This run uses the IHP SG13G2 PDK with a modified .lib file. The gates' delay, capacitance and power values were changed, so the results differ from those of the original IHP SG13G2. The other PDK files (.lef, .gds, wire RC) are unchanged.

`config.mk`:
```
export PLATFORM = ihp-sg13g2
export DESIGN_NAME = fixed_to_float
export DESIGN_NICKNAME = d
export VERILOG_FILES = /design/src/rtl/fixed_to_float.sv
export SDC_FILE = /design/constraint.sdc
export NUM_CORES = 1
export LEC_CHECK = 0
export ABC_AREA = 1
export BUFFER_PORTS_ARGS = -buffer_cell sg13g2_buf_2
export CAP_MARGIN = 40
export CORE_ASPECT_RATIO = 1.25
export CORE_MARGIN = 20
export CORE_UTILIZATION = 52
export CTS_CLUSTER_SIZE = 5
export DETAILED_ROUTE_END_ITERATION = 8
export LIB_FILES = /design/modified/sg13g2_stdcell_typ_1p20V_25C.lib
export PLACE_DENSITY_LB_ADDON = 0.1
export SYNTH_ARGS = -nofsm -noshare
export SYNTH_HDL_FRONTEND = slang
export SYNTH_SLANG_ARGS = --single-unit
```
`constraint.sdc`:
```
create_clock -name clk -period 1.1 [get_ports clk]
set_input_delay 0 -clock clk [delete_from_list [all_inputs] [get_ports clk]]
set_output_delay 0 -clock clk [all_outputs]
set_load 0.03 [all_outputs]
```
`src/rtl/fixed_to_float.sv`:
```
// Multi-cycle conversion of a signed 32-bit fixed-point value into IEEE-754 single precision.
// The leading one is found by shifting the magnitude left one bit per cycle.
module fixed_to_float (
    input  logic        clk,
    input  logic        rst,
    input  logic        in_valid,
    output logic        in_ready,
    input  logic [31:0] fixed,
    input  logic [4:0]  fixpointpos,
    output logic        out_valid,
    input  logic        out_ready,
    output logic [31:0] result
);

    typedef enum logic [2:0] {IDLE, ABS, NORM, PACK, DONE} state_t;

    state_t      state_q,  state_d;
    logic [31:0] fixed_q,  fixed_d;
    logic [4:0]  fp_q,     fp_d;
    logic        sign_q,   sign_d;
    logic [31:0] mag_q,    mag_d;
    logic [4:0]  count_q,  count_d;
    logic        zero_q,   zero_d;
    logic [31:0] result_q, result_d;
    logic [7:0]  exponent;

    // Leading-one position is 31 - count, so exponent = 158 - count - fixpointpos.
    assign exponent = 8'd158 - {3'b000, count_q} - {3'b000, fp_q};

    always_comb begin
        // NOTE: every variable gets its hold value first so no path infers a latch.
        state_d  = state_q;
        fixed_d  = fixed_q;
        fp_d     = fp_q;
        sign_d   = sign_q;
        mag_d    = mag_q;
        count_d  = count_q;
        zero_d   = zero_q;
        result_d = result_q;
        unique case (state_q)
            IDLE: begin
                if (in_valid) begin
                    fixed_d = fixed;
                    fp_d    = fixpointpos;
                    state_d = ABS;
                end
            end
            ABS: begin
                sign_d  = fixed_q[31];
                mag_d   = fixed_q[31] ? (~fixed_q + 32'd1) : fixed_q;
                zero_d  = (fixed_q == 32'd0);
                count_d = 5'd0;
                state_d = (fixed_q == 32'd0) ? PACK : NORM;
            end
            NORM: begin
                if (mag_q[31]) begin
                    state_d = PACK;
                end else begin
                    mag_d   = {mag_q[30:0], 1'b0};
                    count_d = count_q + 5'd1;
                end
            end
            PACK: begin
                result_d = zero_q ? 32'd0 : {sign_q, exponent, mag_q[30:8]};
                state_d  = DONE;
            end
            DONE: begin
                if (out_ready) begin
                    state_d = IDLE;
                end
            end
            default: state_d = IDLE;
        endcase
    end

    // NOTE: sequential state uses non-blocking assignments only.
    always_ff @(posedge clk or negedge rst) begin
        if (!rst) begin
            state_q  <= IDLE;
            fixed_q  <= 32'd0;
            fp_q     <= 5'd0;
            sign_q   <= 1'b0;
            mag_q    <= 32'd0;
            count_q  <= 5'd0;
            zero_q   <= 1'b0;
            result_q <= 32'd0;
        end else begin
            state_q  <= state_d;
            fixed_q  <= fixed_d;
            fp_q     <= fp_d;
            sign_q   <= sign_d;
            mag_q    <= mag_d;
            count_q  <= count_d;
            zero_q   <= zero_d;
            result_q <= result_d;
        end
    end

    assign in_ready  = (state_q == IDLE);
    assign out_valid = (state_q == DONE);
    assign result    = result_q;

endmodule

```
`ihp-sg13g2_excerpts/config.mk`:
```
# Excerpt of ihp-sg13g2/config.mk
# The design's config.mk overrides what is set with ?=.
export DONT_USE_CELLS += \
sg13g2_lgcp_1 \
sg13g2_sighold \
sg13g2_slgcp_1 \
sg13g2_dfrbp_2
export CORE_MARGIN ?= 17.5
export PLACE_DENSITY ?= 0.65
export MIN_ROUTING_LAYER    ?= Metal2
export MAX_ROUTING_LAYER    ?= Metal5
```
`ihp-sg13g2_excerpts/tech.lef`:
```
# Excerpt of ihp-sg13g2/lef/sg13g2_tech.lef
LAYER Metal2
  TYPE ROUTING ;
  DIRECTION VERTICAL ;
  PITCH 0.48 ;
  WIDTH 0.20 ;
END Metal2
LAYER Metal3
  TYPE ROUTING ;
  DIRECTION HORIZONTAL ;
  PITCH 0.42 ;
  WIDTH 0.20 ;
END Metal3
LAYER Metal4
  TYPE ROUTING ;
  DIRECTION VERTICAL ;
  PITCH 0.48 ;
  WIDTH 0.20 ;
END Metal4
LAYER Metal5
  TYPE ROUTING ;
  DIRECTION HORIZONTAL ;
  PITCH 0.42 ;
  WIDTH 0.20 ;
END Metal5
# Excerpt of ihp-sg13g2/lef/sg13g2_stdcell.lef
SITE CoreSite
  CLASS CORE ;
  SIZE 0.48 BY 3.78 ;
END CoreSite
```
`ihp-sg13g2_excerpts/setRC.tcl`:
```
# Excerpt of ihp-sg13g2/setRC.tcl
# Resistance in kohm and capacitance in pF, per um of wire. Final timing uses extracted values instead.
set_layer_rc -layer Metal2 -resistance 2.53519E-03 -capacitance 1.69121E-04
set_layer_rc -layer Metal3 -resistance 1.54329E-03 -capacitance 1.82832E-04
set_layer_rc -layer Metal4 -resistance 6.31424E-04 -capacitance 1.66454E-04
set_layer_rc -layer Metal5 -resistance 6.84051E-04 -capacitance 8.57431E-05
set_wire_rc -signal -resistance 2.07259E-03 -capacitance 1.73072E-04
set_wire_rc -clock -resistance 2.48603E-03 -capacitance 1.44812E-04
```
`ihp-sg13g2_excerpts/modified/cells.lib`:
```
/* Modified .lib (not the original IHP SG13G2 values) */
/* Excerpt of the modified library that the flow read. It holds, for a selection of cell families,
   the type with the most instances after synthesis of the first run. Some cells of the worst setup
   path after layout of the first run are included. Some of that path's arcs have their delay table,
   with only the index points near the path's slews and loads. Further tables are examples, with
   their first few index points only. Other cells, attributes and tables are omitted. */
/* /design/modified/sg13g2_stdcell_typ_1p20V_25C.lib (modified) */
library (sg13g2_stdcell_typ_1p20V_25C) {
  delay_model : table_lookup;
  capacitive_load_unit (1,pf);
  leakage_power_unit : "1pW";
  time_unit : "1ns";
  voltage_unit : "1V";
  input_threshold_pct_fall : 50;
  input_threshold_pct_rise : 50;
  nom_voltage : 1.2;
  output_threshold_pct_fall : 50;
  output_threshold_pct_rise : 50;
  slew_lower_threshold_pct_fall : 20;
  slew_lower_threshold_pct_rise : 20;
  slew_upper_threshold_pct_fall : 80;
  slew_upper_threshold_pct_rise : 80;
  power_lut_template (POWER_7x7ds1) {
    variable_1 : input_transition_time;
    variable_2 : total_output_net_capacitance;
  }
  lu_table_template (TIMING_DELAY_7x7ds1) {
    variable_1 : input_net_transition;
    variable_2 : total_output_net_capacitance;
  }
  power_lut_template (passive_POWER_7x1ds1) {
    variable_1 : input_transition_time;
  }
  cell (sg13g2_a22oi_1) {
    area : 10.8486;
    cell_leakage_power : 161.083;
    pin (Y) {
      direction : "output";
      function : "!((A1*A2)+(B1*B2))";
      timing () {
        related_pin : "A1";
        timing_sense : negative_unate;
        timing_type : combinational;
        cell_rise (TIMING_DELAY_7x7ds1) {
          index_1 ("0.0186, 0.0966");
          index_2 ("0.001, 0.0234, 0.039");
          values ( \
            "0.0421787, 0.144729, 0.215078", \
            "0.0639818, 0.170708, 0.241348" \
          );
        }
      }
      internal_power () {
        related_pin : "B2";
        rise_power (POWER_7x7ds1) {
          index_1 ("0.0186, 0.0966, 0.174");
          index_2 ("0.001, 0.0234");
          values ( \
            "0.00380291, 0.00416201", \
            "0.00341375, 0.00382971", \
            "0.00349076, 0.00380118" \
          );
        }
      }
    }
    pin (A1) {
      direction : "input";
      capacitance : 0.00279325;
      rise_capacitance : 0.00277251;
      fall_capacitance : 0.00281399;
    }
    pin (A2) {
      direction : "input";
      capacitance : 0.00278612;
      rise_capacitance : 0.00283235;
      fall_capacitance : 0.0027399;
    }
    pin (B1) {
      direction : "input";
      capacitance : 0.00273408;
      rise_capacitance : 0.00285754;
      fall_capacitance : 0.00261063;
    }
    pin (B2) {
      direction : "input";
      capacitance : 0.00271385;
      rise_capacitance : 0.00277091;
      fall_capacitance : 0.0026568;
    }
  }
  cell (sg13g2_and2_1) {
    area : 9.072;
    cell_leakage_power : 170.636;
    pin (X) {
      direction : "output";
      function : "(A*B)";
    }
    pin (A) {
      direction : "input";
      capacitance : 0.00190692;
      rise_capacitance : 0.00190828;
      fall_capacitance : 0.00190556;
    }
    pin (B) {
      direction : "input";
      capacitance : 0.00190209;
      rise_capacitance : 0.00194212;
      fall_capacitance : 0.00186206;
    }
  }
  cell (sg13g2_and2_2) {
    area : 10.8864;
    pin (X) {
      direction : "output";
      function : "(A*B)";
      timing () {
        related_pin : "A";
        timing_sense : positive_unate;
        timing_type : combinational;
        cell_rise (TIMING_DELAY_7x7ds1) {
          index_1 ("0.0186, 0.0966, 0.174");
          index_2 ("0.001, 0.0468");
          values ( \
            "0.0459652, 0.0895479", \
            "0.0663275, 0.110382", \
            "0.0809015, 0.126022" \
          );
        }
      }
    }
    pin (A) {
      direction : "input";
      capacitance : 0.00190398;
      rise_capacitance : 0.00190698;
      fall_capacitance : 0.00190097;
    }
    pin (B) {
      direction : "input";
      capacitance : 0.00191492;
      rise_capacitance : 0.00195856;
      fall_capacitance : 0.00187127;
    }
  }
  cell (sg13g2_buf_1) {
    area : 7.2576;
    cell_leakage_power : 197.467;
    pin (X) {
      direction : "output";
      function : "A";
      timing () {
        related_pin : "A";
        timing_sense : positive_unate;
        timing_type : combinational;
        cell_rise (TIMING_DELAY_7x7ds1) {
          index_1 ("0.0186, 0.0966");
          index_2 ("0.001, 0.0234");
          values ( \
            "0.0367787, 0.0853331", \
            "0.061401, 0.110429" \
          );
        }
      }
    }
    pin (A) {
      direction : "input";
      capacitance : 0.00215022;
      rise_capacitance : 0.00217809;
      fall_capacitance : 0.00212235;
    }
  }
  cell (sg13g2_dfrbpq_1) {
    area : 48.9888;
    cell_leakage_power : 479.885;
    pin (Q) {
      direction : "output";
      function : "IQ";
      timing () {
        related_pin : "CLK";
        timing_sense : non_unate;
        timing_type : rising_edge;
        cell_fall (TIMING_DELAY_7x7ds1) {
          index_1 ("0.0186, 0.0966");
          index_2 ("0.001, 0.0234");
          values ( \
            "0.148114, 0.200753", \
            "0.184218, 0.236979" \
          );
        }
      }
    }
    pin (CLK) {
      direction : "input";
      capacitance : 0.00276968;
      rise_capacitance : 0.00296935;
      fall_capacitance : 0.00253673;
      internal_power () {
        rise_power (passive_POWER_7x1ds1) {
          index_1 ("0.0186, 0.0966, 0.174");
          values ( \
            "0.017233, 0.0166304, 0.0166716" \
          );
        }
      }
    }
    pin (D) {
      direction : "input";
      capacitance : 0.00141962;
      rise_capacitance : 0.00140953;
      fall_capacitance : 0.00142972;
    }
    pin (RESET_B) {
      direction : "input";
      capacitance : 0.00508666;
      rise_capacitance : 0.00509659;
      fall_capacitance : 0.00507838;
    }
    ff (IQ,IQN) {
      clear : "RESET_B'";
      clocked_on : "CLK";
      next_state : "D";
    }
  }
  cell (sg13g2_inv_1) {
    area : 5.4432;
    cell_leakage_power : 115.296;
    pin (Y) {
      direction : "output";
      function : "!(A)";
      timing () {
        related_pin : "A";
        timing_sense : negative_unate;
        timing_type : combinational;
        cell_rise (TIMING_DELAY_7x7ds1) {
          index_1 ("0.0186, 0.0966, 0.174");
          index_2 ("0.001, 0.0234");
          values ( \
            "0.01748, 0.0721624", \
            "0.0338584, 0.108272", \
            "0.0420404, 0.136876" \
          );
        }
      }
    }
    pin (A) {
      direction : "input";
      capacitance : 0.00321154;
      rise_capacitance : 0.0032695;
      fall_capacitance : 0.0031536;
    }
  }
  cell (sg13g2_mux2_1) {
    area : 18.144;
    cell_leakage_power : 298.07;
    pin (X) {
      direction : "output";
      function : "(!S*A0)+(S*A1)";
      timing () {
        related_pin : "A0";
        timing_sense : positive_unate;
        timing_type : combinational;
        cell_rise (TIMING_DELAY_7x7ds1) {
          index_1 ("0.0186, 0.0966");
          index_2 ("0.001, 0.0234");
          values ( \
            "0.0614324, 0.116346", \
            "0.0890472, 0.144219" \
          );
        }
      }
    }
    pin (A0) {
      direction : "input";
      capacitance : 0.00225225;
      rise_capacitance : 0.00228664;
      fall_capacitance : 0.00221784;
    }
    pin (A1) {
      direction : "input";
      capacitance : 0.00233653;
      rise_capacitance : 0.00237079;
      fall_capacitance : 0.00230228;
    }
    pin (S) {
      direction : "input";
      capacitance : 0.00409075;
      rise_capacitance : 0.00412824;
      fall_capacitance : 0.00405326;
    }
  }
  cell (sg13g2_nand2_1) {
    area : 7.2576;
    cell_leakage_power : 89.3702;
    pin (Y) {
      direction : "output";
      function : "!(A*B)";
      timing () {
        related_pin : "A";
        timing_sense : negative_unate;
        timing_type : combinational;
        cell_fall (TIMING_DELAY_7x7ds1) {
          index_1 ("0.0186, 0.0966, 0.174");
          index_2 ("0.001, 0.0234, 0.039");
          values ( \
            "0.0280388, 0.115452, 0.174731", \
            "0.049226, 0.154007, 0.214065", \
            "0.0611686, 0.187114, 0.251277" \
          );
        }
      }
    }
    pin (A) {
      direction : "input";
      capacitance : 0.00239532;
      rise_capacitance : 0.00242994;
      fall_capacitance : 0.0023607;
    }
    pin (B) {
      direction : "input";
      capacitance : 0.00247184;
      rise_capacitance : 0.0025697;
      fall_capacitance : 0.00237397;
    }
  }
  cell (sg13g2_nor2_1) {
    area : 7.2576;
    cell_leakage_power : 150.921;
    pin (Y) {
      direction : "output";
      function : "!(A+B)";
      internal_power () {
        related_pin : "B";
        rise_power (POWER_7x7ds1) {
          index_1 ("0.0186, 0.0966, 0.174");
          index_2 ("0.001, 0.0234");
          values ( \
            "0.00315613, 0.00374646", \
            "0.00303827, 0.00338857", \
            "0.00325599, 0.00335732" \
          );
        }
      }
    }
    pin (A) {
      direction : "input";
      capacitance : 0.00282783;
      rise_capacitance : 0.00280133;
      fall_capacitance : 0.00285434;
    }
    pin (B) {
      direction : "input";
      capacitance : 0.00271473;
      rise_capacitance : 0.00278328;
      fall_capacitance : 0.00264617;
    }
  }
  cell (sg13g2_nor2_2) {
    area : 10.8864;
    pin (Y) {
      direction : "output";
      function : "!(A+B)";
      timing () {
        related_pin : "A";
        timing_sense : negative_unate;
        timing_type : combinational;
        cell_rise (TIMING_DELAY_7x7ds1) {
          index_1 ("0.0186, 0.0966, 0.174");
          index_2 ("0.001, 0.0234, 0.039");
          values ( \
            "0.0248186, 0.0669079, 0.0954828", \
            "0.0395187, 0.0862457, 0.115322", \
            "0.046992, 0.10126, 0.132032" \
          );
        }
      }
    }
    pin (A) {
      direction : "input";
      capacitance : 0.00539709;
      rise_capacitance : 0.00535457;
      fall_capacitance : 0.00543961;
    }
    pin (B) {
      direction : "input";
      capacitance : 0.00521202;
      rise_capacitance : 0.00534854;
      fall_capacitance : 0.00507548;
    }
  }
  cell (sg13g2_o21ai_1) {
    area : 9.072;
    cell_leakage_power : 154.501;
    pin (Y) {
      direction : "output";
      function : "!((A1+A2)*B1)";
      timing () {
        related_pin : "A1";
        timing_sense : negative_unate;
        timing_type : combinational;
        cell_rise (TIMING_DELAY_7x7ds1) {
          index_1 ("0.0186, 0.0966, 0.174");
          index_2 ("0.001, 0.0234, 0.039");
          values ( \
            "0.0634994, 0.212446, 0.314435", \
            "0.0905809, 0.24323, 0.345488", \
            "0.10819, 0.269577, 0.372209" \
          );
        }
      }
    }
    pin (A1) {
      direction : "input";
      capacitance : 0.00357384;
      rise_capacitance : 0.00367203;
      fall_capacitance : 0.00347566;
    }
    pin (A2) {
      direction : "input";
      capacitance : 0.00354104;
      rise_capacitance : 0.00373919;
      fall_capacitance : 0.00334288;
    }
    pin (B1) {
      direction : "input";
      capacitance : 0.00340221;
      rise_capacitance : 0.0034976;
      fall_capacitance : 0.00330682;
    }
  }
  cell (sg13g2_xnor2_1) {
    area : 14.5152;
    cell_leakage_power : 231.773;
    pin (Y) {
      direction : "output";
      function : "!(A^B)";
      timing () {
        related_pin : "A";
        timing_sense : non_unate;
        timing_type : combinational;
        cell_rise (TIMING_DELAY_7x7ds1) {
          index_1 ("0.0186, 0.0966");
          index_2 ("0.001, 0.0234");
          values ( \
            "0.0511323, 0.17523", \
            "0.0770215, 0.205468" \
          );
        }
      }
    }
    pin (A) {
      direction : "input";
      capacitance : 0.00635262;
      rise_capacitance : 0.00639013;
      fall_capacitance : 0.00631512;
    }
    pin (B) {
      direction : "input";
      capacitance : 0.00574979;
      rise_capacitance : 0.00577386;
      fall_capacitance : 0.00572572;
    }
  }
}
```
(results with the modified .lib)
* The excerpt's cells in the synthesized netlist of the first run
** Cells by type
- dfrbpq_1 :: number 110, area of all instances 5388.8 µm²
- inv_1 :: number 93, area of all instances 506.2 µm²
- nor2_1 :: number 90, area of all instances 653.2 µm²
- nand2_1 :: number 52, area of all instances 377.4 µm²
- a22oi_1 :: number 48, area of all instances 520.7 µm²
- o21ai_1 :: number 35, area of all instances 317.5 µm²
- buf_1 :: number 22, area of all instances 159.7 µm²
- mux2_1 :: number 18, area of all instances 326.6 µm²
- and2_1 :: number 12, area of all instances 108.9 µm²
- xnor2_1 :: number 8, area of all instances 116.1 µm²
- nor2_2 :: number 2, area of all instances 21.8 µm²
- other types (16) :: number 129, area of all instances 1290.0 µm²
- all cells :: number 619, area of all instances 9786.9 µm²

* Slew, load and delay along the final worst setup path of the first run
Extracted parasitics: loads include the wires, and delays are computed at the effective capacitance, not at the whole load.
** Start of the path
- Path type :: register to register
- Clock arrival at the launching flip-flop :: 0.2031 ns
** Arc by arc
- dfrbpq_1 :: timing arc CLK->Q, edges rise->fall, wire delay to the input 0.0000 ns, input slew 0.0197 ns, output load 0.0082 pF, cell delay 0.1655 ns, arrival at the output 0.3686 ns
- nor2_2 :: timing arc A->Y, edges fall->rise, wire delay to the input 0.0000 ns, input slew 0.0326 ns, output load 0.0077 pF, cell delay 0.0403 ns, arrival at the output 0.4089 ns
- nand2_2 :: timing arc A->Y, edges rise->fall, wire delay to the input 0.0000 ns, input slew 0.0318 ns, output load 0.0101 pF, cell delay 0.0482 ns, arrival at the output 0.4572 ns
- nor4_2 :: timing arc D->Y, edges fall->rise, wire delay to the input 0.0001 ns, input slew 0.0397 ns, output load 0.0130 pF, cell delay 0.0892 ns, arrival at the output 0.5465 ns
- nand2_2 :: timing arc A->Y, edges rise->fall, wire delay to the input 0.0002 ns, input slew 0.1037 ns, output load 0.0105 pF, cell delay 0.0701 ns, arrival at the output 0.6169 ns
- nor4_2 :: timing arc D->Y, edges fall->rise, wire delay to the input 0.0001 ns, input slew 0.0516 ns, output load 0.0081 pF, cell delay 0.0729 ns, arrival at the output 0.6899 ns
- nand2_2 :: timing arc A->Y, edges rise->fall, wire delay to the input 0.0000 ns, input slew 0.0826 ns, output load 0.0059 pF, cell delay 0.0535 ns, arrival at the output 0.7434 ns
- nor4_2 :: timing arc D->Y, edges fall->rise, wire delay to the input 0.0001 ns, input slew 0.0380 ns, output load 0.0097 pF, cell delay 0.0764 ns, arrival at the output 0.8199 ns
- nand2_2 :: timing arc A->Y, edges rise->fall, wire delay to the input 0.0001 ns, input slew 0.0897 ns, output load 0.0196 pF, cell delay 0.0884 ns, arrival at the output 0.9084 ns
- nor3_2 :: timing arc C->Y, edges fall->rise, wire delay to the input 0.0003 ns, input slew 0.0724 ns, output load 0.0074 pF, cell delay 0.0578 ns, arrival at the output 0.9665 ns
- and2_2 :: timing arc A->X, edges rise->rise, wire delay to the input 0.0000 ns, input slew 0.0553 ns, output load 0.0120 pF, cell delay 0.0660 ns, arrival at the output 1.0326 ns
- buf_1 :: timing arc A->X, edges rise->rise, wire delay to the input 0.0001 ns, input slew 0.0238 ns, output load 0.0100 pF, cell delay 0.0579 ns, arrival at the output 1.0906 ns
- nor3_1 :: timing arc C->Y, edges rise->fall, wire delay to the input 0.0001 ns, input slew 0.0363 ns, output load 0.0040 pF, cell delay 0.0229 ns, arrival at the output 1.1136 ns
- nor2_1 :: timing arc B->Y, edges fall->rise, wire delay to the input 0.0000 ns, input slew 0.0238 ns, output load 0.0039 pF, cell delay 0.0340 ns, arrival at the output 1.1476 ns
- nand2_1 :: timing arc A->Y, edges rise->fall, wire delay to the input 0.0000 ns, input slew 0.0331 ns, output load 0.0036 pF, cell delay 0.0426 ns, arrival at the output 1.1903 ns
- nand2_1 :: timing arc A->Y, edges fall->rise, wire delay to the input 0.0000 ns, input slew 0.0323 ns, output load 0.0019 pF, cell delay 0.0270 ns, arrival at the output 1.2173 ns
** At the end point
- Arrival :: 1.2173 ns
- Required time :: 1.1945 ns
- Path slack :: -0.0229 ns

(results with the modified .lib)
==> impl_metrics.sql, run 1 <==
INSERT INTO impl_metrics (metric_group, metric, value, unit) VALUES
('outcome', 'violated_checks', 'max-fanout violations, negative setup slack', ''),
('final_layout', 'mostFrequentLayoutCell', 'sg13g2_dfrbpq_1', ''),
('routing', 'vias_per_cell', '5.641', ''),
('floorplan', 'rows', '39', ''),
('power_and_ir_drop', 'power.ir.vdd_worst', '43.43', 'mV'),
('critical_path', 'worst_setup_path_endpoint', 'mag_q[30]', ''),
('final_layout', 'fillCellCount', '821', ''),
('critical_path', 'timing.rr.end', 'mag_q[30]', ''),
('logic_synthesis', 'yosysTopAreaCellShare', '0.5506', ''),
('critical_path', 'worst_setup_path_end_kind', 'flop', ''),
('logic_synthesis', 'synth-seq-area-share', '0.5506', ''),
('outcome', 'status', 'finished, violations left', ''),
('routing', 'remaining_drcs', '0', ''),
('floorplan', 'initial_core_util', '0.5425', ''),
('floorplan', 'chipHeight', '193.4', 'µm'),
('final_layout', 'multi_input_area', '0.003946', 'mm²'),
('routing', 'routed-via-count', '4648', ''),
('final_layout', 'antenna_cells_inserted', '0', ''),
('sta', 'finalCriticalPeriod', '1.123', 'ns'),
('final_layout', 'final_design_area_no_fill', '0.01276', 'mm²'),
('global_routing', 'gr-usage-all-layers', '0.07949', ''),
('routing', 'wl_metal2', '9.638', 'mm'),
('power_and_ir_drop', 'clock_power_share', '0.130', ''),
('sta', 'final_min_period_over_clock_period', '1.021', ''),
('global_routing', 'global_route_wire_length_before_repair', '28.84', 'mm'),
('final_layout', 'layout.cells.non_filler', '824', ''),
('sta', 'hold_violations', '0', ''),
('critical_path', 'critical_path.startpoint', 'fixed_q[0]', ''),
('min_path', 'holdCritPathClass', 'primary input to async pin', ''),
('routing', 'routed-wl-metal4', '522', 'µm'),
('placement', 'post_place_worst_slack', '-0.06442', 'ns'),
('sta', 'final-setup-viol-count', '9', ''),
('routing', 'number_of_routed_nets_with_antenna_violations', '0', ''),
('logic_synthesis', 'synth.ff_latch_count', '110', ''),
('power_and_ir_drop', 'powerDensity', '1876', 'mW/mm²'),
('logic_synthesis', 'synthDistinctLibCells', '27', ''),
('critical_path', 'worstRegToRegCells', '15', ''),
('placement', 'final_weighted_congestion_in_routability_driven_placement', '0.5280', ''),
('critical_path', 'critical_path_arrival', '1.22', 'ns'),
('power_and_ir_drop', 'power_frac_comb', '0.308', ''),
('placement', 'post-place-cells', '751', ''),
('critical_path', 'worstPathRequired', '1.19', 'ns'),
('clock_tree', 'clkSinkCount', '110', ''),
('floorplan', 'ios', '75', ''),
('final_layout', 'final_cell_mix', '108 x sg13g2_dfrbpq_1, 93 x sg13g2_inv_1, 92 x sg13g2_buf_2', ''),
('logic_synthesis', 'synth.net_count', '660', ''),
('floorplan', 'core_area', '0.01804', 'mm²'),
('global_routing', 'grt_antenna_before_repair', '0', ''),
('sta', 'setup_slack', '-0.02287', 'ns'),
('critical_path', 'critPathKind', 'flop to flop', ''),
('global_routing', 'gr_ovfl_total', '0', ''),
('floorplan', 'die_width', '162.7', 'µm'),
('final_layout', 'area_growth', '30.36', '%'),
('sta', 'final.setup_skew', '0.003898', 'ns'),
('floorplan', 'die-area', '0.03147', 'mm²'),
('final_layout', 'utilization', '0.7072', ''),
('sta', 'finalMaxSlewViolations', '0', ''),
('final_layout', 'post_route_cells_drive_above_1_share', '0.2269', ''),
('critical_path', 'r2r_setup_slack', '-0.02', 'ns'),
('power_and_ir_drop', 'power_switching', '5.687', 'mW'),
('critical_path', 'crit_fanout', '3', ''),
('placement', 'detailedPlacementHpwl', '13.90', 'mm'),
('sta', 'fanout_violations', '1', ''),
('floorplan', 'num_tap_cells', '0', ''),
('job', 'cap_viol_max_count', '0', ''),
('sta', 'rsz0062_at_grt', 'true', ''),
('power_and_ir_drop', 'cellInternalPower', '18.25', 'mW'),
('routing', 'finalWirelength', '18.19', 'mm'),
('logic_synthesis', 'yosysWarningCount', '1', ''),
('sta', 'slew-limit-headroom', '0.9305', ''),
('final_layout', 'seq_area', '0.005392', 'mm²');
[cell usage after synthesis, drive strengths merged]
library cell	count
dfrbpq	110
inv	93
nor2	92
nand2	56
a22oi	48
nor3	41
a21oi	40
o21ai	35
buf	30
mux2	18
and2	12
nor2b	12
xnor2	8
nand2b	6
xor2	5
nor4	4
and3	3
nand3	3
a21o	1
a221oi	1
nand3b	1
[cell families after synthesis]
group	Yosys count	share of synthesized area
buf+inv	123	0.07694
flops	110	0.5506
mux	18	0.03337
xor+xnor	13	0.01928
compound gates	125	0.1255
simple gates	230	0.1943
[power groups by stage]
stage                     Combinational, mW  Sequential (mW)  Clock, mW
final                                  7.37             13.5       3.12
after global routing                   8.16             13.6       3.31
after CTS                              7.03             13.4       3.17
after detailed placement               6.76             13.5          0
after global placement                 6.58             13.4          0
after floorplan                        4.42             13.7          0
[layout make-up]
cell class                 instances  share of cell area
clock buffer                      17             0.05872
clock inverter                     2           0.0008531
inverter                          93             0.03995
multi-input combinational        386              0.3093
sequential                       110              0.4226
timing repair buffer             216              0.1686
[per-stage QoR]
| step | setup TNS (ns) | power [mW] |
|---|---|---|
| after floorplan | 0 | 18.13 |
| after global placement | -0.06205 | 20.02 |
| after detailed placement | -0.5650 | 20.24 |
| after CTS | -0.2652 | 23.64 |
| after global routing | -1.848 | 25.09 |
| final | -0.1125 | 23.94 |
[worst max-delay path, cell delays in order, from the launching register on]
cell and delay [ns]:
sg13g2_dfrbpq_1 0.17, sg13g2_nor2_2 0.04, sg13g2_nand2_2 0.05, sg13g2_nor4_2 0.09, sg13g2_nand2_2 0.07, sg13g2_nor4_2 0.07
sg13g2_nand2_2 0.05, sg13g2_nor4_2 0.08, sg13g2_nand2_2 0.09, sg13g2_nor3_2 0.06, sg13g2_and2_2 0.07, sg13g2_buf_1 0.06
sg13g2_nor3_1 0.02, sg13g2_nor2_1 0.03, sg13g2_nand2_1 0.04, sg13g2_nand2_1 0.03
[worst min path at each step]
stage,slack (ns),start,depth (start not counted),endpoint
finish,0.09,rst,2,mag_q[20]
global route,0.08,rst,2,mag_q[24]
CTS,0.08,rst,2,mag_q[24]
detailed placement,0.15,fixed[30],3,fixed_q[30]
global placement,0.14,fixed[6],3,fixed_q[6]
floorplan,0.09,rst,0,count_q[0]
[metal layers]
| layer | share of wire | up-vias | GRT usage |
|---|---|---|---|
| Metal2 | 0.53 | 2027 | 0.2037 |
| Metal1 | - | 2530 | - |
| Metal3 | 0.44 | 89 | 0.1240 |
| Metal4 | 0.029 | 2 | 0 |
| Metal5 | 0.00071 | - | 0 |
[registers in the layout, summed over array words and instances, names as in the netlist]
name	flops
fixed_q	32
mag_q	32
result	31
count_q	5
fp_q	5
state_q	3
sign_q	1
zero_q	1
[repair_timing]
| item | in CTS | in global routing |
|---|---|---|
| pin swaps | 8 | 12 |
| setup buffers | 6 | 10 |
| hold endpoints to repair | 39 | 0 |
| cloned | 0 | 0 |
| hold buffers | 39 | 0 |
| gates resized for setup | 30 | 38 |
| setup endpoints to repair | 18 | 24 |
Note: power is estimated with default switching activity, not from simulation.
==> run 2: changes to the inputs <==
--- a/config.mk
+++ b/config.mk
@@ -5,7 +5,6 @@
 export SDC_FILE = /design/constraint.sdc
 export NUM_CORES = 1
 export LEC_CHECK = 0
-export ABC_AREA = 1
 export BUFFER_PORTS_ARGS = -buffer_cell sg13g2_buf_2
 export CAP_MARGIN = 40
 export CORE_ASPECT_RATIO = 1.25
(results with the modified .lib)
==> run 2 against run 1 <==
Effect of this change: critical path type unchanged; count of clock-buffer cells in the layout stayed put; die area is 2.2% higher; the run still ends with max-fanout violations, negative setup slack unresolved; register-to-register slack is essentially flat; non-clock buffer count increased by 11; wire length increased by 2.5%.
==> impl_metrics.sql, run 2 <==
INSERT INTO impl_metrics (metric_group, metric, value, unit) VALUES
('outcome', 'status', 'finished, violations left', ''),
('outcome', 'violated_checks', 'max-fanout violations, negative setup slack', ''),
('global_routing', 'gr_ovfl_total', '0', ''),
('critical_path', 'critical_path.startpoint_type', 'flop', ''),
('placement', 'detailedPlacementHpwl', '14.51', 'mm'),
('sta', 'hold_violations', '0', ''),
('critical_path', 'critPathKind', 'flop to flop', ''),
('floorplan', 'num_tap_cells', '0', ''),
('clock_tree', 'ctsHtreeMaxLevel', '4', ''),
('routing', 'vias_per_cell', '6.013', ''),
('routing', 'drt_iter0_drc', '221', ''),
('critical_path', 'worstPathRequired', '1.19', 'ns'),
('final_layout', 'utilization', '0.6770', ''),
('floorplan', 'die_width', '164.4', 'µm'),
('final_layout', 'area_growth', '25.94', '%'),
('sta', 'final.setup_skew', '0.006366', 'ns'),
('floorplan', 'chipHeight', '195.6', 'µm'),
('routing', 'routed-via-count', '4624', ''),
('routing', 'drt-wirelength-per-cell', '24.24', 'µm'),
('logic_synthesis', 'yosysTopAreaCellShare', '0.5354', ''),
('routing', 'wl_metal2', '10.14', 'mm'),
('final_layout', 'layout.cells.non_filler', '769', ''),
('logic_synthesis', 'syn_area', '0.01007', 'mm²'),
('min_path', 'worstHoldStart', 'in_valid', ''),
('logic_synthesis', 'combinational_family_with_the_most_area_after_synthesis', 'simple AND/OR/NAND/NOR gates', ''),
('logic_synthesis', 'synth.largest_area_cell', 'sg13g2_dfrbpq_1', ''),
('logic_synthesis', 'synth-seq-area-share', '0.5354', ''),
('floorplan', 'ios', '75', ''),
('global_routing', 'gr-usage-all-layers', '0.07882', ''),
('sta', 'finalCriticalPeriod', '1.118', 'ns'),
('logic_synthesis', 'yosys.area_share.simple', '0.1833', ''),
('routing', 'firstDrtPassIters', '4', ''),
('power_and_ir_drop', 'power', '22.90', 'mW'),
('sta', 'final-setup-viol-count', '1', ''),
('sta', 'clock.fmax', '894.7', 'MHz'),
('floorplan', 'rows', '40', ''),
('final_layout', 'post_route_cells_drive_above_1_share', '0.1599', ''),
('power_and_ir_drop', 'power.ir.vdd_worst', '26.71', 'mV'),
('logic_synthesis', 'yosysWarningCount', '1', ''),
('placement', 'final_weighted_congestion_in_routability_driven_placement', '0.5208', ''),
('floorplan', 'die-area', '0.03216', 'mm²'),
('sta', 'setup_slack', '-0.01767', 'ns'),
('job', 'cap_viol_max_count', '0', ''),
('clock_tree', 'clk-insertion-delay-late', '0.21', 'ns'),
('logic_synthesis', 'synthDistinctLibCells', '34', ''),
('critical_path', 'worst_setup_path_endpoint', 'mag_q[23]', ''),
('critical_path', 'critical_path_arrival', '1.21', 'ns'),
('final_layout', 'final_cell_mix', '109 x sg13g2_dfrbpq_1, 95 x sg13g2_buf_1, 88 x sg13g2_buf_2', ''),
('logic_synthesis', 'synth_flop_cell', 'sg13g2_dfrbpq_1', ''),
('min_path', 'holdCritPathClass', 'primary input to flop', ''),
('clock_tree', 'clkSlewWorstSetupHoldPaths', '0.02', 'ns'),
('sta', 'finalMaxSlewViolations', '0', ''),
('sta', 'rsz0062_at_grt', 'true', ''),
('critical_path', 'startpoint_of_the_worst_slack_reg_to_reg_timing_path', 'fixed_q[16]', ''),
('logic_synthesis', 'post_synth_main_area_contributors', 'sg13g2_dfrbpq_1 54%, sg13g2_mux2_1 6.8%, sg13g2_o21ai_1 6.7%', ''),
('routing', 'metal3_length', '7.945', 'mm'),
('critical_path', 'r2r_setup_slack', '-0.02', 'ns'),
('power_and_ir_drop', 'powerDensity', '1806', 'mW/mm²'),
('routing', 'routed-wl-metal4', '501', 'µm'),
('critical_path', 'crit_fanout', '3', ''),
('critical_path', 'worstRegToRegCells', '6', ''),
('global_routing', 'grt_antenna_before_repair', '0', ''),
('placement', 'place.port_buffers', '74', ''),
('critical_path', 'critical_path.startpoint', 'fixed_q[16]', ''),
('sta', 'hold_ws', '0.07905', 'ns'),
('logic_synthesis', 'commonest_cells_in_the_netlist', '110 x sg13g2_dfrbpq_1, 74 x sg13g2_o21ai_1, 62 x sg13g2_nand2_1', ''),
('clock_tree', 'clkSinkCount', '110', ''),
('final_layout', 'antenna_cells_inserted', '0', ''),
('sta', 'fanout_violations', '1', ''),
('routing', 'remaining_drcs', '0', ''),
('logic_synthesis', 'synth_xor_area_frac', '0.03749', ''),
('logic_synthesis', 'postSynthAreaPerCell', '17.60', 'µm²'),
('power_and_ir_drop', 'total_leakage_power', '620.3', 'nW'),
('logic_synthesis', 'synth.net_count', '613', ''),
('logic_synthesis', 'yosys.cell_count.top_type', 'sg13g2_dfrbpq_1', ''),
('logic_synthesis', 'mux_contribution_to_synthesized_area', '0.07246', ''),
('floorplan', 'core_area', '0.01872', 'mm²'),
('sta', 'totalNegativeSetupSlack', '-0.01767', 'ns'),
('final_layout', 'finish.net_count', '810', ''),
('logic_synthesis', 'synth_compound_gate_area_share', '0.1239', ''),
('critical_path', 'timing.rr.end', 'mag_q[23]', ''),
('final_layout', 'mostFrequentLayoutCell', 'sg13g2_dfrbpq_1', ''),
('routing', 'finalWirelength', '18.64', 'mm'),
('clock_tree', 'cts_made_buffers', '17', ''),
('clock_tree', 'clockBufferDepth', '2', ''),
('placement', 'post-place-cells', '705', ''),
('logic_synthesis', 'synth.ff_latch_count', '110', ''),
('routing', 'number_of_routed_nets_with_antenna_violations', '0', ''),
('logic_synthesis', 'syn-instance-count', '572', ''),
('global_routing', 'global_route_wire_length_before_repair', '29.44', 'mm'),
('floorplan', 'initial_core_util', '0.5376', ''),
('sta', 'timing_worst_slew_pin_value', '0.2117', 'ns'),
('clock_tree', 'cts_tree', 'done', ''),
('critical_path', 'worst_setup_path_end_kind', 'flop', ''),
('routing', 'dr.max_layer_used', 'Metal5', ''),
('global_routing', 'first_global_vias', '4646', ''),
('global_routing', 'largest_net_degree_at_the_start_of_global_routing', '17', ''),
('sta', 'slew-limit-headroom', '0.9156', ''),
('sta', 'final_min_period_over_clock_period', '1.016', ''),
('clock_tree', 'clock-root-buffer', 'sg13g2_buf_8', '');
-- run 2: changes by cell type after synthesis, moves of 10 or more --
cell	change
sg13g2_a22oi_1	-29
sg13g2_inv_1	-77
sg13g2_nor3_1	-25
sg13g2_nand2_1	+10
sg13g2_nand4_1	+13
sg13g2_a21oi_1	-24
sg13g2_nand2b_1	+20
sg13g2_nor2_1	-65
sg13g2_mux2_1	+20
sg13g2_buf_1	+24
sg13g2_nand3_1	+10
sg13g2_o21ai_1	+39
sg13g2_a21o_1	+11
-- run 2: through the flow --
stage               instance area (µm²)  worst slack [ns]
global route                      12680          -0.04489
CTS                               12630          -0.01427
detailed placement                11190          -0.02440
global placement                  11180           0.01523
floorplan                         10070          -0.01462
finish                            12680          -0.01767
-- run 2: critical path, stage by stage, from the launching register on --
cell and delay (ns):
sg13g2_dfrbpq_2 0.17, sg13g2_or3_1 0.15, sg13g2_or4_1 0.17, sg13g2_or3_2 0.19
sg13g2_or3_1 0.14, sg13g2_mux2_1 0.10, sg13g2_a21o_1 0.09
-- run 2: worst min-delay path by stage --
stage                 endpoint  cells past startpoint
global placement    fixed_q[3]                      2
CTS                 state_q[0]                      4
floorplan           count_q[0]                      0
finish              state_q[0]                      4
global route        state_q[0]                      4
detailed placement  fixed_q[3]                      2
-- run 2: layer usage --
| layer | GRT usage | up-vias |
|---|---|---|
| Metal5 | 0 | - |
| Metal4 | 0 | 7 |
| Metal3 | 0.1196 | 84 |
| Metal2 | 0.2038 | 2059 |
| Metal1 | - | 2474 |
-- run 2: power by group --
group / internal [mW] / switching (mW)
clock network: 2.06 / 1.08
registers: 12.6 / 0.767
logic: 3.14 / 3.28
-- run 2: cell families (layout without fill, tap and decap cells) --
kind of cell | count (synthesis) | after routing
compound gates | 126 | 126
xor+xnor | 26 | 26
buf+inv | 65 | 262
flops | 110 | 110
mux | 40 | 40
simple gates | 205 | 205
-- run 2: cell type report --
type / instances / area [µm²]
Timing Repair Buffer: 227 / 2206
Sequential cell: 110 / 5391
Clock buffer: 17 / 749.3
Multi-Input combinational cell: 397 / 4233
Clock inverter: 2 / 10.89
Inverter: 16 / 87.09
Fill cell: 868 / 6047
-- run 2: repair_timing --
action | CTS | global route
setup endpoints to repair | 6 | 16
setup buffers | 3 | 3
pin swaps | 4 | 13
hold buffers | 39 | 0
resized for setup | 2 | 3
hold endpoints to repair | 39 | 0
==> run 3: changes to the inputs <==
--- a/config.mk
+++ b/config.mk
@@ -9,7 +9,7 @@
 export CAP_MARGIN = 40
 export CORE_ASPECT_RATIO = 1.25
 export CORE_MARGIN = 20
-export CORE_UTILIZATION = 52
+export CORE_UTILIZATION = 38
 export CTS_CLUSTER_SIZE = 5
 export DETAILED_ROUTE_END_ITERATION = 8
 export LIB_FILES = /design/modified/sg13g2_stdcell_typ_1p20V_25C.lib
(results with the modified .lib)
==> run 3 against run 2 <==
Effect of this change: the flow finishes with violations (max-fanout violations); critical path depth did not move; wire length up 4.7%; global-route usage decreased by 1.4 points; die area grew 28%; non-clock buffer count increased by 6; count of clock-buffer cells in the layout stayed put; final cell count up 0.78%; worst setup slack improved by 0.019 ns; first-iteration DRC count increased by 19%; sequential power barely moved; clock skew up 0.0055 ns.
==> impl_metrics.sql, run 3 (synthesis results as in run 2) <==
INSERT INTO impl_metrics (metric_group, metric, value, unit) VALUES
('outcome', 'status', 'finished, violations left', ''),
('outcome', 'violated_checks', 'max-fanout violations', ''),
('final_layout', 'post_route_cells_drive_above_1_share', '0.1626', ''),
('floorplan', 'rows', '47', ''),
('clock_tree', 'cts_tree', 'done', ''),
('sta', 'finalMaxSlewViolations', '0', ''),
('min_path', 'holdCritPathClass', 'primary input to flop', ''),
('final_layout', 'mostFrequentLayoutCell', 'sg13g2_dfrbpq_1', ''),
('global_routing', 'global_route_wire_length_before_repair', '30.64', 'mm'),
('routing', 'routed-via-count', '4634', ''),
('sta', 'timing_worst_slew_pin_value', '0.1882', 'ns'),
('floorplan', 'core_area', '0.02575', 'mm²'),
('sta', 'rsz0062_at_grt', 'true', ''),
('critical_path', 'worst_setup_path_end_kind', 'flop', ''),
('critical_path', 'worstRegToRegCells', '6', ''),
('sta', 'final-setup-viol-count', '0', ''),
('critical_path', 'critical_path_arrival', '1.20', 'ns'),
('sta', 'final.setup_skew', '0.01191', 'ns'),
('final_layout', 'finish.net_count', '816', ''),
('final_layout', 'layout.cells.non_filler', '775', ''),
('critical_path', 'worst-path-stages', '6', ''),
('critical_path', 'r2r_setup_slack', '0.001', 'ns'),
('sta', 'final_min_period_over_clock_period', '0.9990', ''),
('global_routing', 'grt_antenna_before_repair', '0', ''),
('final_layout', 'multi_input_area', '0.004248', 'mm²'),
('job', 'cap_viol_max_count', '0', ''),
('power_and_ir_drop', 'power.ir.vdd_worst', '30.54', 'mV'),
('power_and_ir_drop', 'total_leakage_power', '1156', 'nW'),
('critical_path', 'worst_path_dominant_cell_family', 'simple AND/OR/NAND/NOR gates', ''),
('critical_path', 'crit_fanout', '3', ''),
('placement', 'detailedPlacementHpwl', '15.49', 'mm'),
('routing', 'remaining_drcs', '0', ''),
('clock_tree', 'clock-root-buffer', 'sg13g2_buf_8', ''),
('final_layout', 'fillCellCount', '1470', ''),
('sta', 'hold_ws', '0.05663', 'ns'),
('final_layout', 'utilization', '0.4961', ''),
('global_routing', 'gr_ovfl_total', '0', ''),
('critical_path', 'cpMostUsedCell', 'sg13g2_or3_1', ''),
('critical_path', 'path_buf_inv', '0', ''),
('sta', 'slew-limit-headroom', '0.9250', ''),
('critical_path', 'timing.rr.end', 'mag_q[23]', ''),
('routing', 'metal3_length', '8.833', 'mm'),
('routing', 'finalWirelength', '19.52', 'mm'),
('floorplan', 'chipHeight', '222.0', 'µm'),
('clock_tree', 'clockBufferDepth', '2', ''),
('floorplan', 'initial_core_util', '0.3909', ''),
('final_layout', 'final_cell_mix', '109 x sg13g2_dfrbpq_1, 101 x sg13g2_buf_1, 82 x sg13g2_buf_2', ''),
('critical_path', 'worst_setup_path_endpoint', 'mag_q[23]', ''),
('sta', 'hold_violations', '0', ''),
('final_layout', 'area_growth', '26.93', '%'),
('routing', 'wl_metal2', '10.28', 'mm'),
('critical_path', 'critical_path.startpoint_type', 'flop', ''),
('routing', 'vias_per_cell', '5.979', ''),
('clock_tree', 'clkSinkCount', '110', ''),
('routing', 'drt-wirelength-per-cell', '25.19', 'µm'),
('global_routing', 'first_global_vias', '4744', ''),
('final_layout', 'final_design_area_no_fill', '0.01278', 'mm²'),
('critical_path', 'startpoint_of_the_worst_slack_reg_to_reg_timing_path', 'fixed_q[15]', ''),
('floorplan', 'die-area', '0.04119', 'mm²'),
('floorplan', 'num_tap_cells', '0', ''),
('sta', 'finalCriticalPeriod', '1.099', 'ns'),
('sta', 'fanout_violations', '1', ''),
('sta', 'setup_slack', '0.001105', 'ns'),
('floorplan', 'die_width', '185.6', 'µm'),
('placement', 'post_dp_cell_area', '0.01121', 'mm²'),
('sta', 'clock.fmax', '910.0', 'MHz'),
('global_routing', 'largest_net_degree_at_the_start_of_global_routing', '17', ''),
('clock_tree', 'clkSlewWorstSetupHoldPaths', '0.02', 'ns'),
('routing', 'routed-wl-metal4', '407', 'µm'),
('routing', 'number_of_routed_nets_with_antenna_violations', '0', ''),
('clock_tree', 'cts_made_buffers', '17', ''),
('clock_tree', 'clk-insertion-delay-late', '0.21', 'ns'),
('critical_path', 'crit_chain', 'or3_1 -> or4_1 -> or3_2 -> or3_1 -> mux2_1 -> a21o_1', ''),
('floorplan', 'ios', '75', ''),
('placement', 'post_place_worst_slack', '-0.04707', 'ns'),
('placement', 'final_weighted_congestion_in_routability_driven_placement', '0.4976', ''),
('placement', 'place.port_buffers', '74', ''),
('critical_path', 'max_stage_delay', '0.19', 'ns'),
('routing', 'firstDrtPassIters', '4', ''),
('global_routing', 'gr-usage-all-layers', '0.06512', ''),
('final_layout', 'antenna_cells_inserted', '0', ''),
('power_and_ir_drop', 'powerDensity', '1799', 'mW/mm²'),
('critical_path', 'critical_path.startpoint', 'fixed_q[15]', ''),
('routing', 'drt_iter0_drc', '262', ''),
('final_layout', 'seq_area', '0.005391', 'mm²'),
('placement', 'post-place-cells', '705', ''),
('critical_path', 'critPathKind', 'flop to flop', ''),
('critical_path', 'worstPathRequired', '1.20', 'ns'),
('clock_tree', 'ctsHtreeMaxLevel', '4', ''),
('critical_path', 'timing.critical_path.slowest_stage_cell', 'sg13g2_or3_2', '');
run 3: how the worst min path moves through the flow:
stage / from / to / slack, ns / depth (start not counted)
global placement: fixed[31] / fixed_q[31] / 0.16 / 2
global route: in_valid / state_q[0] / 0.07 / 4
floorplan: rst / count_q[0] / 0.09 / 0
CTS: in_valid / state_q[0] / 0.04 / 4
finish: in_valid / state_q[0] / 0.06 / 4
detailed placement: fixed[8] / fixed_q[8] / 0.15 / 2
run 3: what timing repair did:
action / in CTS / in global routing
resized for setup: 2 / 10
hold buffers: 39 / 0
pin swaps: 4 / 21
hold endpoints to repair: 40 / 0
setup buffers: 4 / 9
endpoints found under the setup margin: 5 / 29
run 3: final cells by class:
cell class,instances,area share
inverters,16,0.006816
multi-input cells,397,0.3324
flip-flops and latches,110,0.4219
clock inverters,2,0.0008520
repair buffers,233,0.1794
clock buffers,17,0.05865
run 3: power by group:
part | internal [mW] | switching, mW | total, mW
logic | 3.19 | 3.30 | 6.49
registers | 12.6 | 0.758 | 13.3
clock network | 2.06 | 1.09 | 3.15
run 3: metrics by stage:
stage	power (mW)	TNS, ns
floorplan	17.79	-0.01462
CTS	23.07	0
detailed placement	19.80	-0.1068
global placement	19.70	-0.03098
global route	24.07	-0.2879
finish	22.98	0
run 3: routing by layer:
metal / track usage / part of all wire / vias to the layer above
Metal4: 0 / 0.021 / 0
Metal5: 0 / 0 / -
Metal1: - / - / 2484
Metal3: 0.1057 / 0.45 / 87
Metal2: 0.1606 / 0.53 / 2063
run 3: tightest hold or removal path, cell delays in order:
cell           delay (ns)
sg13g2_buf_2         0.05
sg13g2_nor3_1        0.06
sg13g2_nor4_1        0.04
sg13g2_or2_1         0.09
